**src/rtl/tl_pkg.sv**
```systemverilog
// Shared light encoding and default sizing for the traffic-light model.
package tl_pkg;

  localparam logic [1:0] GREEN   = 2'b00;
  localparam logic [1:0] YELLOW  = 2'b01;
  localparam logic [1:0] RED     = 2'b10;
  localparam logic [1:0] ILLEGAL = 2'b11;

  localparam int DEFAULT_CNT_W = 4;

endpackage

```
**src/rtl/tl_lane_queue.sv**
```systemverilog
// One lane: saturating vehicle queue drained one car every DEP_GAP green cycles.
module tl_lane_queue
  import tl_pkg::*;
#(
  parameter int CNT_W   = DEFAULT_CNT_W,
  parameter int DEP_GAP = 3
) (
  input  logic             clk,
  input  logic             reset,
  input  logic [1:0]       light,
  input  logic             arr,
  output logic [CNT_W-1:0] cnt,
  output logic             sensor,
  output logic             ovf
);

  localparam logic [3:0]       TMR_LAST = 4'(DEP_GAP - 1);
  localparam logic [CNT_W-1:0] CNT_FULL = '1;

  logic [3:0] tmr;
  logic       green;
  logic       dep;

  assign green  = (light == GREEN);
  assign dep    = green && (cnt != '0) && (tmr == TMR_LAST);
  assign sensor = |cnt;

  // Departure timer: runs only while green with cars waiting, otherwise parked at 0
  always_ff @(posedge clk) begin
    if (reset) begin
      tmr <= 4'd0;
    end else if (!green || cnt == '0 || dep) begin
      tmr <= 4'd0;
    end else begin
      tmr <= tmr + 4'd1;
    end
  end

  // Queue depth and sticky overflow; a simultaneous arrival and departure cancel out
  always_ff @(posedge clk) begin
    if (reset) begin
      cnt <= '0;
      ovf <= 1'b0;
    end else if (arr && !dep) begin
      if (cnt == CNT_FULL) begin
        ovf <= 1'b1;
      end else begin
        cnt <= cnt + CNT_W'(1);
      end
    end else if (dep && !arr) begin
      cnt <= cnt - CNT_W'(1);
    end
  end

endmodule

```
**config.mk**
```make
export PLATFORM = asap7
export DESIGN_NAME = tl_lane_queue
export DESIGN_NICKNAME = d
export VERILOG_FILES = /design/src/rtl/tl_pkg.sv /design/src/rtl/tl_lane_queue.sv
export SDC_FILE = /design/constraint.sdc
export NUM_CORES = 1
export LEC_CHECK = 0
export BUFFER_PORTS_ARGS = -buffer_cell BUFx2_ASAP7_75t_R
export CORE_UTILIZATION = 24
export CORNER = BC
export CTS_CLUSTER_SIZE = 14
export DETAILED_ROUTE_END_ITERATION = 8
export PLACE_DENSITY = 0.42
export SYNTH_ARGS = -nofsm -noshare
export SYNTH_HDL_FRONTEND = slang
export SYNTH_SLANG_ARGS = --single-unit
```
**constraint.sdc**
```tcl
# times in ps, capacitances in fF
create_clock -name clk -period 223 [get_ports clk]
set_input_delay 55.75 -clock clk [delete_from_list [all_inputs] [get_ports clk]]
set_output_delay 55.75 -clock clk [all_outputs]
set_load 2 [all_outputs]
```
# Word level (Yosys, flattened, before mapping)
# Cells that the tools add are included.
[op_classes]
n_addsub = 3
eq_ne = 3
mux = 3
n_reduce_logical = 17
[op_table]
columns = ["op", "n"]
rows = [
  ["2-to-1 mux 4 bit", 3],
  ["adder 4 x 1 -> 4 bit (second input constant)", 2],
  ["== test 4 x 2 -> 1 bit (second input constant)", 1],
  ["== test 4 bit (second input constant)", 1],
  ["logical AND 1 bit", 4],
  ["logical NOT 4 bit", 1],
  ["AND reduction 2 bit", 2],
  ["nonzero test 4 bit", 1],
  ["OR reduction 4 bit", 1],
  ["subtractor 4 x 1 -> 4 bit (second input constant)", 1],
  ["logical NOT 1 bit", 3],
  ["logical NOT 2 bit", 1],
  ["logical OR 1 bit", 2],
  ["inequality test 2 bit (second input constant)", 1],
  ["nonzero test 2 bit", 1],
  ["OR reduction 2 bit", 1],
]
[word_totals]
ff_bits = 9
in_bits = 5
out_inout_bits = 6

# Depth between registers and ports, before layout
# Gate-level depths: netlist (run 1).
[logic_depth]
ltp_word = 7
depth_mapped = 10
mapped_depth_nobuf = 9

# Worst setup path before layout (run 1)
# No wires, ideal clock.
[synth_timing]
kind = "input-to-reg"
startpoint = "input light[0]"
endpoint = "register cnt[2]"
setup_ps = 15.0
arrival_time_ps = 211.4
t_required_ps = 208.0
path_slack_ps = -3.4
cell_stages = 9
n_path_buf = 0
path_cell_list = "OR2x2 -> OR5x2 -> NAND2x1 -> FAx1 -> INVx1 -> AND3x1 -> NAND2x1 -> NAND2x1 -> AO21x2"
[synth_via]
elab_chain_len = 7
word_cells_on_any_way = 10
cone_classes = "1 x eq/ne; 1 x mux; 8 x reduce/logical"
[synth_lines]
columns = ["element", "line", "text"]
rows = [
  ["start: declaration", "tl_lane_queue.sv:10", "input logic [1:0] light,"],
  ["logical NOT 2 bit *", "tl_lane_queue.sv:24", "assign green = (light == GREEN);"],
  ["logical AND 1 bit * (2 in series)", "tl_lane_queue.sv:25", "assign dep = green && (cnt != '0) && (tmr == TMR_LAST);"],
  ["logical NOT 1 bit", "tl_lane_queue.sv:44", "end else if (arr && !dep) begin"],
  ["logical AND 1 bit", "tl_lane_queue.sv:44", ""],
  ["inequality test 2 bit (no source line) or nonzero test 2 bit (tied branches)", "--", ""],
  ["AND reduction 2 bit (no source line)", "--", ""],
  ["end signal: assignment", "tl_lane_queue.sv:48", "cnt <= cnt + CNT_W'(1);"],
  ["end signal: assignment", "tl_lane_queue.sv:51", "cnt <= cnt - CNT_W'(1);"],
  ["end: declaration", "tl_lane_queue.sv:12", "output logic [CNT_W-1:0] cnt,"],
]
# Mark *: on every way between the ends. The rest lies on a longest branch, timed or not.
# A chain may end at the register's enable or synchronous reset.

# Final worst setup path (run 1)
[layout_timing]
startpoint = "register tmr[2]"
endpoint = "register cnt[2]"
[layout_via]
elab_chain_len = 6
word_cells_on_any_way = 9
cone_classes = "2 x eq/ne; 1 x mux; 6 x reduce/logical"
[layout_lines]
columns = ["element", "line", "text"]
rows = [
  ["start: declaration", "tl_lane_queue.sv:20", "logic [3:0] tmr;"],
  ["start signal: assignment", "tl_lane_queue.sv:35", "tmr <= tmr + 4'd1;"],
  ["== test 4 x 2 -> 1 bit *", "tl_lane_queue.sv:25", ""],
  ["logical AND 1 bit *", "tl_lane_queue.sv:25", ""],
  ["logical NOT 1 bit", "tl_lane_queue.sv:44", ""],
  ["logical AND 1 bit", "tl_lane_queue.sv:44", ""],
  ["inequality test 2 bit (no source line) or nonzero test 2 bit (tied branches)", "--", ""],
  ["AND reduction 2 bit (no source line)", "--", ""],
]
# Marked as above.

==> summary.md, run 1 <==
| Metric | Value |
|---|---|
| Status | complete, no violations |
| Final hold violations | 0 |
| Clock Latency Late Sink | 29 ps |
| DRT Wirelength | 143 µm |
| Final ANT Viol Nets | 0 |
| Slowest cell on crit path | DFFHQNx2 |
| Final Skew | 1.59 ps |
| Util after Layout | 35.1% |
| Measured slew at the worst slew-check pin | 40.2 ps |
| Post-synth top flop | DFFHQNx1 |
| Max Cap Viol | 0 |
| WL M2 | 58 µm |
| Synth area leaders | DFFHQNx1 (33%), AND2x2 (6.7%), INVx1 (5.6%), NOR2x1 (5.6%), NAND2x1 (4.5%) |
| Synth cell types | 27 |
| I/O pins | 11 |
| Post-CTS setup buffer count | 0 |
| Post-synth top area share | 33.5% |
| Total grt overflow | 0 |
| Post-synthesis register bit count | 9 |
| CTS tree | done |
| Delay-heaviest family, CP | simple AND/OR/NAND/NOR gates |
| Wire per inst | 1.15 µm |
| Slew Viols, Final | 0 |
| Critical path arrival | 236 ps |
| Via count | 563 |
| Pwr Density | 14000 mW/mm² |
| Power Total | 0.151 mW |
| Cell with the most instances after synthesis | INVx1 |
| GRT Util Overall | 3.42% |
| First DRT Iteration DRCs | 19 |
| Required @ worst endpoint | 250 ps |
| Nets@finish | 91 |
| Vias in the first global route | 574 |
| Synth top cells by count | INVx1 (10), DFFHQNx1 (9), AND2x2 (6) |
| Dpl hpwl | 122 µm |
| CTS sink count | 9 |
| Antenna diodes | 0 |
| # rows | 20 |
| Tmin final | 210 ps |
| Synth warn | 1 |
| Async SR Flop Fraction | 0% |
| Die Y | 7.72 µm |
| Area delta synth->final | 37.2% |
| Slew margin rel. | 87.5% |
| RSZ-0062 raised after global routing | no |
| Worst-path clk slew | 13 ps |
| Final worst-path cycle share | 94.1% |
| Mapped Area | 7.84 µm² |
| WS Path Type | reg -> reg |
| Setup violators final | 0 |
| Setup ws final | 13.2 ps |
| Placed insts | 120 |
| Crit. End Element | flip-flop |
| Peak VDD IR | 4.35 mV |
| DRC Markers | 0 |
| Seq/Total Area, Yosys | 33.5% |
| Static Leak | 7.10 nW |
| DR vias/cell | 4.54 |
| Syn Inst Count | 62 |
| Pre-CTS setup slack | -8.63 ps |
| Root Buffer | BUFx2 |
| Largest net degree at the start of global routing | 7 |
| Cts hold-fix bufs | 0 |
| WL M3 | 68 µm |
| Die Wd | 7.72 µm |
| Quantity of I/O buffers inserted on ports | 10 |
| CTS HTree Levels | 1 |
| Worst Path Buf+Inv | 2 |
| CP Max Fanout | 2 |
| Core Area | 30.6 µm² |
| Cell taking the most area after synthesis | DFFHQNx1 |
| TritonRoute pass-1 iters | 2 |
| Mean Syn Cell Area | 0.127 µm² |
| Die area | 59.5 µm² |
| Starting density of the core | 25.6% |
| Worst setup SP type | flip-flop |
| Setup TNS | 0 ps |
| First-pass GRT wire length | 248 µm |
| Worst stage delay on the critical path | 57 ps |
| CTS max path bufs | 2 |
| Fmax | 4.77 GHz |
| Number of fill cells in the layout | 170 |
| PostCTS Resize Cnt | 0 |
| M4 WL | 10 µm |
| Synth Net Count | 68 |
| Inserted Clock Buffers | 3 |
| Hold Path Class | in -> reg |
| Routability Congestion | 0.457 |
| Cell Chain, Critical Path | INVx13 > OR5x2 > NAND2x2 > FAx1 > INVx1 > AND3x1 > NAND2x1 > AND4x1 > AO21x2 |
| Layout cell share with drive strength beyond 1 | 48.8% |
| Post-route insts no fill | 124 |
-- final cells by class --
| class | instances | area (µm²) | share of cell area, % |
|---|---|---|---|
| clock buffers | 4 | 0.292 | 2.71 |
| flip-flops and latches | 9 | 2.64 | 24.5 |
| well taps | 40 | 1.17 | 10.8 |
| repair buffers | 20 | 1.60 | 14.9 |
| multi-input cells | 40 | 4.40 | 40.9 |
| inverters | 11 | 0.656 | 6.10 |
-- worst register-to-register path: stages, from the launching register on --
cell and delay [ps]:
DFFHQNx2 57, INVx13 7, OR5x2 42, NAND2x2 14
FAx1 15, INVx1 12, AND3x1 20, NAND2x1 9
AND4x1 14, AO21x2 18
-- layer usage --
layer | track usage, % | share of wire, % | vias to the layer above
M7 | 0 | 0 | -
M6 | 0 | 0 | 0
M5 | 1.72 | 4.2 | 0
M4 | 1.68 | 7.0 | 7
M3 | 6.34 | 48 | 19
M2 | 7.14 | 41 | 290
M1 | - | - | 247
-- report_power, final --
part           total [mW]  leakage [nW]  internal (mW)  switching, mW
sequential         0.0665          1.52         0.0649        0.00161
clock              0.0452         0.174         0.0237         0.0214
combinational      0.0393          5.40         0.0188         0.0205
-- kinds of logic (layout without fill, tap and decap cells) --
logic type,count (synthesis),after routing,synth area share (%)
adders and majority gates,1,1,2.60
buffers and inverters,13,35,11.2
and+or+nand+nor,30,30,37.0
DFF,9,9,33.5
AOI/OAI and AO/OA,6,6,9.48
xor gates and xnor gates,3,3,6.32
-- layout by cell type, fill, tap and decap left out, types with 2 or more instances in the layout --
cell type | Yosys | final
AND5x1 | 2 | 2
NAND2x1 | 4 | 3
OR3x1 | 3 | 3
AO21x2 | 2 | 2
AND4x1 | 2 | 2
DFFHQNx1 | 9 | 8
NOR2x1 | 5 | 5
INVx1 | 10 | 10
AND2x2 | 6 | 6
BUFx2 | 1 | 14
AND3x1 | 2 | 2
BUFx3 | 0 | 10
-- sequential cells by signal (all words and copies together) (netlist names) --
signal and count:
cnt 4, ovf 1, tmr 4
-- per-stage QoR --
step                      cell area (µm²)  hold slack [ps]
after floorplan                      7.92             42.8
after global placement               10.5             46.1
after detailed placement             10.5             47.3
after CTS                            10.8             41.2
after global routing                 10.8             41.5
final                                10.8             41.2
-- path summary, 6_finish.rpt --
kind,startpoint,end,slack (ps),cells past startpoint
worst min register to register,ovf,ovf,47,2
worst max-delay path,tmr[2],cnt[2],13,9
worst max register to register,tmr[2],cnt[2],13,9
worst min-delay path,reset,cnt[3],41,2
No activity file was read; power rests on OpenSTA's default activity.
==> run 2, diff against run 1 <==
--- a/config.mk
+++ b/config.mk
@@ -11,6 +11,8 @@
 export CTS_CLUSTER_SIZE = 14
 export DETAILED_ROUTE_END_ITERATION = 8
 export PLACE_DENSITY = 0.42
+export RECOVER_POWER = 25
+export SETUP_SLACK_MARGIN = 30.0
 export SYNTH_ARGS = -nofsm -noshare
 export SYNTH_HDL_FRONTEND = slang
 export SYNTH_SLANG_ARGS = --single-unit
==> summary.md, run 2 (synthesis gave the netlist of run 1 again) <==
| Metric | Value |
|---|---|
| Layout cell share with drive strength beyond 1 | 48.8% |
| Final ANT Viol Nets | 0 |
| R2r setup slk | 19 ps |
| Total grt overflow | 0 |
| Die Wd | 7.72 µm |
| Inserted Clock Buffers | 3 |
| Cts hold-fix bufs | 0 |
| Vias in the first global route | 562 |
| Slew margin rel. | 86.9% |
| Setup violators final | 0 |
| Slowest cell on crit path | DFFHQNx2 |
| Post-route insts no fill | 124 |
| Clk pwr share | 30.4% |
| Slew Viols, Final | 0 |
| Quantity of I/O buffers inserted on ports | 10 |
| # rows | 20 |
| Util after Layout | 35.1% |
| Clock Latency Late Sink | 29 ps |
| Final worst-path cycle share | 91.7% |
| GRT Util Overall | 3.04% |
| Wire per inst | 1.05 µm |
| Pwr Density | 14100 mW/mm² |
| First DRT Iteration DRCs | 2 |
| Peak VDD IR | 3.00 mV |
| DRC Markers | 0 |
| Dpl hpwl | 110 µm |
| Worst-path clk slew | 14 ps |
| Hold Path Class | in -> reg |
| CTS max path bufs | 2 |
| Cell Chain, Critical Path | INVx13 > OR5x2 > NAND2x2 > FAx1 > INVx1 > AND3x1 > NAND2x1 > AND4x1 > AO21x2 |
| Die area | 59.5 µm² |
| Power Total | 0.152 mW |
| DRT Wirelength | 130 µm |
| Worst stage delay on the critical path | 57 ps |
| Power share of the combinational group | 25.8% |
| Final hold violations | 0 |
| Tmin final | 204 ps |
| Starting density of the core | 25.6% |
| Total internal power | 0.108 mW |
| CTS tree | done |
| Status | complete, no violations |
| Critical path arrival | 230 ps |
| Largest net degree at the start of global routing | 7 |
| Setup ws final | 18.6 ps |
| CTS sink count | 9 |
| Most frequent cells in the layout | BUFx2 (15), INVx1 (10), BUFx3 (9) |
| Nets@finish | 91 |
| Max Cap Viol | 0 |
| Placed insts | 119 |
| Pre-CTS setup slack | -5.81 ps |
| Hold path startpoint | reset |
| DR vias/cell | 4.69 |
| Reg-to-Reg Start | tmr[2] |
| Antenna diodes | 0 |
| Routability Congestion | 0.463 |
| Root Buffer | BUFx2 |
| Worst Setup SP | tmr[2] |
| I/O pins | 11 |
| CP Max Fanout | 2 |
| Switching Power | 0.0441 mW |
| Finished Cell Area | 10.7 µm² |
| Core Area | 30.6 µm² |
| WS Path Type | reg -> reg |
| WHS | 41.8 ps |
| Area delta synth->final | 37.0% |
| Final Skew | 1.39 ps |
| Regs by FF count | cnt (4), tmr (4), ovf (1) |
| Via count | 581 |
| Setup TNS | 0 ps |
| Measured slew at the worst slew-check pin | 42.0 ps |
| TritonRoute pass-1 iters | 2 |
| Most common cell after layout, fill and taps aside | BUFx2 |
| Dpl cell area | 10.4 µm² |
| Worst setup SP type | flip-flop |
| First-pass GRT wire length | 224 µm |
| Crit. End Element | flip-flop |
| Fmax | 4.89 GHz |
| Static Leak | 7.02 nW |
| Required @ worst endpoint | 249 ps |
| Sw Share | 29.1% |
| CTS HTree Levels | 1 |
| Flop pwr share | 43.8% |
| Die Y | 7.72 µm |
| PostCTS Resize Cnt | 0 |
| RSZ-0062 raised after global routing | yes |
## run 2: cell types whose count changed in the layout (fill, tap and decap cells not counted)
cell   previous run  this run
BUFx2            14        15
BUFx3            10         9
## run 2: cell type report
cell class | instances | area, µm²
fillers | 171 | 19.9
well taps | 40 | 1.17
flip-flops and latches | 9 | 2.64
repair buffers | 20 | 1.59
inverters | 11 | 0.656
multi-input cells | 40 | 4.40
clock buffers | 4 | 0.292
## run 2: critical path, delay by kind of cell, from the launching register on
kind	cells	cell delay (ps)
AO/OA/AOI/OAI	1	17
adder cells (fa/ha/maj)	1	14
buffers and inverters	2	19
flip-flops	1	57
AND/OR/NAND/NOR	5	93
## run 2: power by group through the flow
| stage | clock, mW | combinational [mW] | sequential, mW |
|---|---|---|---|
| finish | 0.0460 | 0.0392 | 0.0664 |
| global route | 0.0486 | 0.0412 | 0.0665 |
| CTS | 0.0468 | 0.0395 | 0.0664 |
| detailed placement | 0 | 0.0392 | 0.0684 |
| global placement | 0 | 0.0394 | 0.0685 |
| floorplan | 0 | 0.0261 | 0.0700 |
## run 2: what timing repair did
item                                    4_1_cts  5_1_grt
endpoints found under the setup margin        2        2
pin swaps                                     4        0
gates cloned                                  0        0
setup buffers                                 1        0
## run 2: worst paths after layout
kind	end	cells after the start
hold reg to reg	ovf	2
hold / removal	cnt[3]	2
setup / recovery	cnt[2]	9
setup reg to reg	cnt[2]	9
## run 2: per-layer routing
layer	part of all wire, %	track usage [%]	routed length [µm]
M7	0	0	0
M6	0	0	0
M5	6.9	2.65	9
M4	6.9	1.12	9
M3	42	4.90	55
M2	42	6.57	55
==> run 3, diff against run 2 <==
--- a/config.mk
+++ b/config.mk
@@ -10,7 +10,7 @@
 export CORNER = BC
 export CTS_CLUSTER_SIZE = 14
 export DETAILED_ROUTE_END_ITERATION = 8
-export PLACE_DENSITY = 0.42
+export PLACE_DENSITY = 0.5
 export RECOVER_POWER = 25
 export SETUP_SLACK_MARGIN = 30.0
 export SYNTH_ARGS = -nofsm -noshare
==> summary.md, run 3 (synthesis gave the netlist of run 1 again) <==
| Metric | Value |
|---|---|
| Number of fill cells in the layout | 169 |
| WS Path Type | reg -> reg |
| Finished Cell Area | 10.6 µm² |
| CTS tree | done |
| Nets@finish | 90 |
| Area delta synth->final | 35.7% |
| Delay-heaviest family, CP | simple AND/OR/NAND/NOR gates |
| Slew margin rel. | 80.6% |
| First DRT Iteration DRCs | 13 |
| DRC Markers | 0 |
| Peak VDD IR | 7.71 mV |
| Pre-CTS setup slack | -4.49 ps |
| Vias in the first global route | 593 |
| Largest net degree at the start of global routing | 7 |
| Die Y | 7.72 µm |
| Quantity of I/O buffers inserted on ports | 10 |
| Slowest cell on crit path | DFFHQNx1 |
| Starting density of the core | 25.6% |
| Setup ws final | 14.2 ps |
| Final hold violations | 0 |
| Final ANT Viol Nets | 0 |
| Worst stage delay on the critical path | 63 ps |
| Clk pwr share | 30.3% |
| Required @ worst endpoint | 249 ps |
| Hold Path Depth | 2 |
| First-pass GRT wire length | 240 µm |
| Crit path depth | 9 |
| Die Wd | 7.72 µm |
| I/O pins | 11 |
| Sw Share | 29.2% |
| DR vias/cell | 4.54 |
| TritonRoute pass-1 iters | 2 |
| Antenna diodes | 0 |
| Static Leak | 6.82 nW |
| Pwr Density | 14300 mW/mm² |
| Clock Latency Late Sink | 29 ps |
| Worst Reg-to-Reg Cells | 9 |
| Final worst-path cycle share | 93.6% |
| Status | complete, no violations |
| CP Max Fanout | 2 |
| Worst Path Buf+Inv | 2 |
| Core Area | 30.6 µm² |
| Regs by FF count | cnt (4), tmr (4), ovf (1) |
| Worst setup SP type | flip-flop |
| Root Buffer | BUFx2 |
| Total grt overflow | 0 |
| Dpl hpwl | 112 µm |
| CTS sink count | 9 |
| Hold Path Class | in -> reg |
| GRT Util Overall | 3.26% |
| Inserted Clock Buffers | 3 |
| Wire per inst | 1.07 µm |
| Post-CTS setup buffer count | 0 |
| Slew Viols, Final | 0 |
| Measured slew at the worst slew-check pin | 62.0 ps |
| Cell Chain, Critical Path | INVx13 > OR5x2 > NAND2x2 > FAx1 > INVx1 > AND3x1 > NAND2x1 > AND4x1 > AO21x2 |
| Flop pwr share | 43.8% |
| Final Skew | 1.53 ps |
| RSZ-0062 raised after global routing | yes |
| Max Cap Viol | 0 |
| DRT Wirelength | 131 µm |
| Dpl cell area | 10.4 µm² |
| Power share of the combinational group | 25.9% |
| # rows | 20 |
| Switching Power | 0.0443 mW |
| Tmin final | 209 ps |
| Critical path arrival | 235 ps |
| Cts hold-fix bufs | 0 |
| Setup TNS | 0 ps |
| Total internal power | 0.108 mW |
| Fmax | 4.79 GHz |
| Setup violators final | 0 |
| Routability Congestion | 0.457 |
| CTS max path bufs | 2 |
| Layout cell share with drive strength beyond 1 | 47.0% |
| Most common cell after layout, fill and taps aside | BUFx2 |
| Most frequent cells in the layout | BUFx2 (15), INVx1 (10), DFFHQNx1 (9) |
| Die area | 59.5 µm² |
| Worst-path clk slew | 14 ps |
| Crit. End Element | flip-flop |
| CTS HTree Levels | 1 |
| Util after Layout | 34.8% |
| Via count | 559 |
run 3: final timing paths:
kind	end	slack (ps)	startpoint
max	cnt[2]	14	tmr[2]
min	cnt[3]	41	reset
max reg2reg	cnt[2]	14	tmr[2]
min reg2reg	ovf	46	ovf
run 3: power groups by stage:
stage,Sequential (mW),Clock [mW],Combinational [mW]
final,0.0665,0.0460,0.0393
after global routing,0.0666,0.0495,0.0414
after CTS,0.0665,0.0472,0.0398
after detailed placement,0.0685,0,0.0395
after global placement,0.0684,0,0.0397
after floorplan,0.0700,0,0.0261
run 3: metal layers:
layer	wire length, µm	up-vias	global-route usage [%]
M7	0	-	0
M4	13	8	2.45
M5	5	0	1.07
M3	55	22	5.48
M1	-	245	-
M2	57	284	7.19
M6	0	0	0
run 3: stage by stage:
step                      hold WS [ps]  power, mW  instances
after global routing              41.3      0.157        123
after CTS                         40.8      0.153        123
final                             41.0      0.152        123
after global placement            46.7      0.108        119
after detailed placement          46.7      0.108        119
after floorplan                   42.8     0.0961         62
run 3: cell type report:
| cell class | count | area (µm²) | area share, % |
|---|---|---|---|
| multi-input combinational | 40 | 4.40 | 41.4 |
| sequential | 9 | 2.62 | 24.7 |
| clock buffer | 4 | 0.292 | 2.74 |
| tap | 40 | 1.17 | 11.0 |
| inverter | 11 | 0.656 | 6.16 |
| timing repair buffer | 19 | 1.50 | 14.1 |
run 3: what timing repair did:
action,CTS,global route
resized for setup,0,0
pin swaps,4,0
setup endpoints to repair,2,2
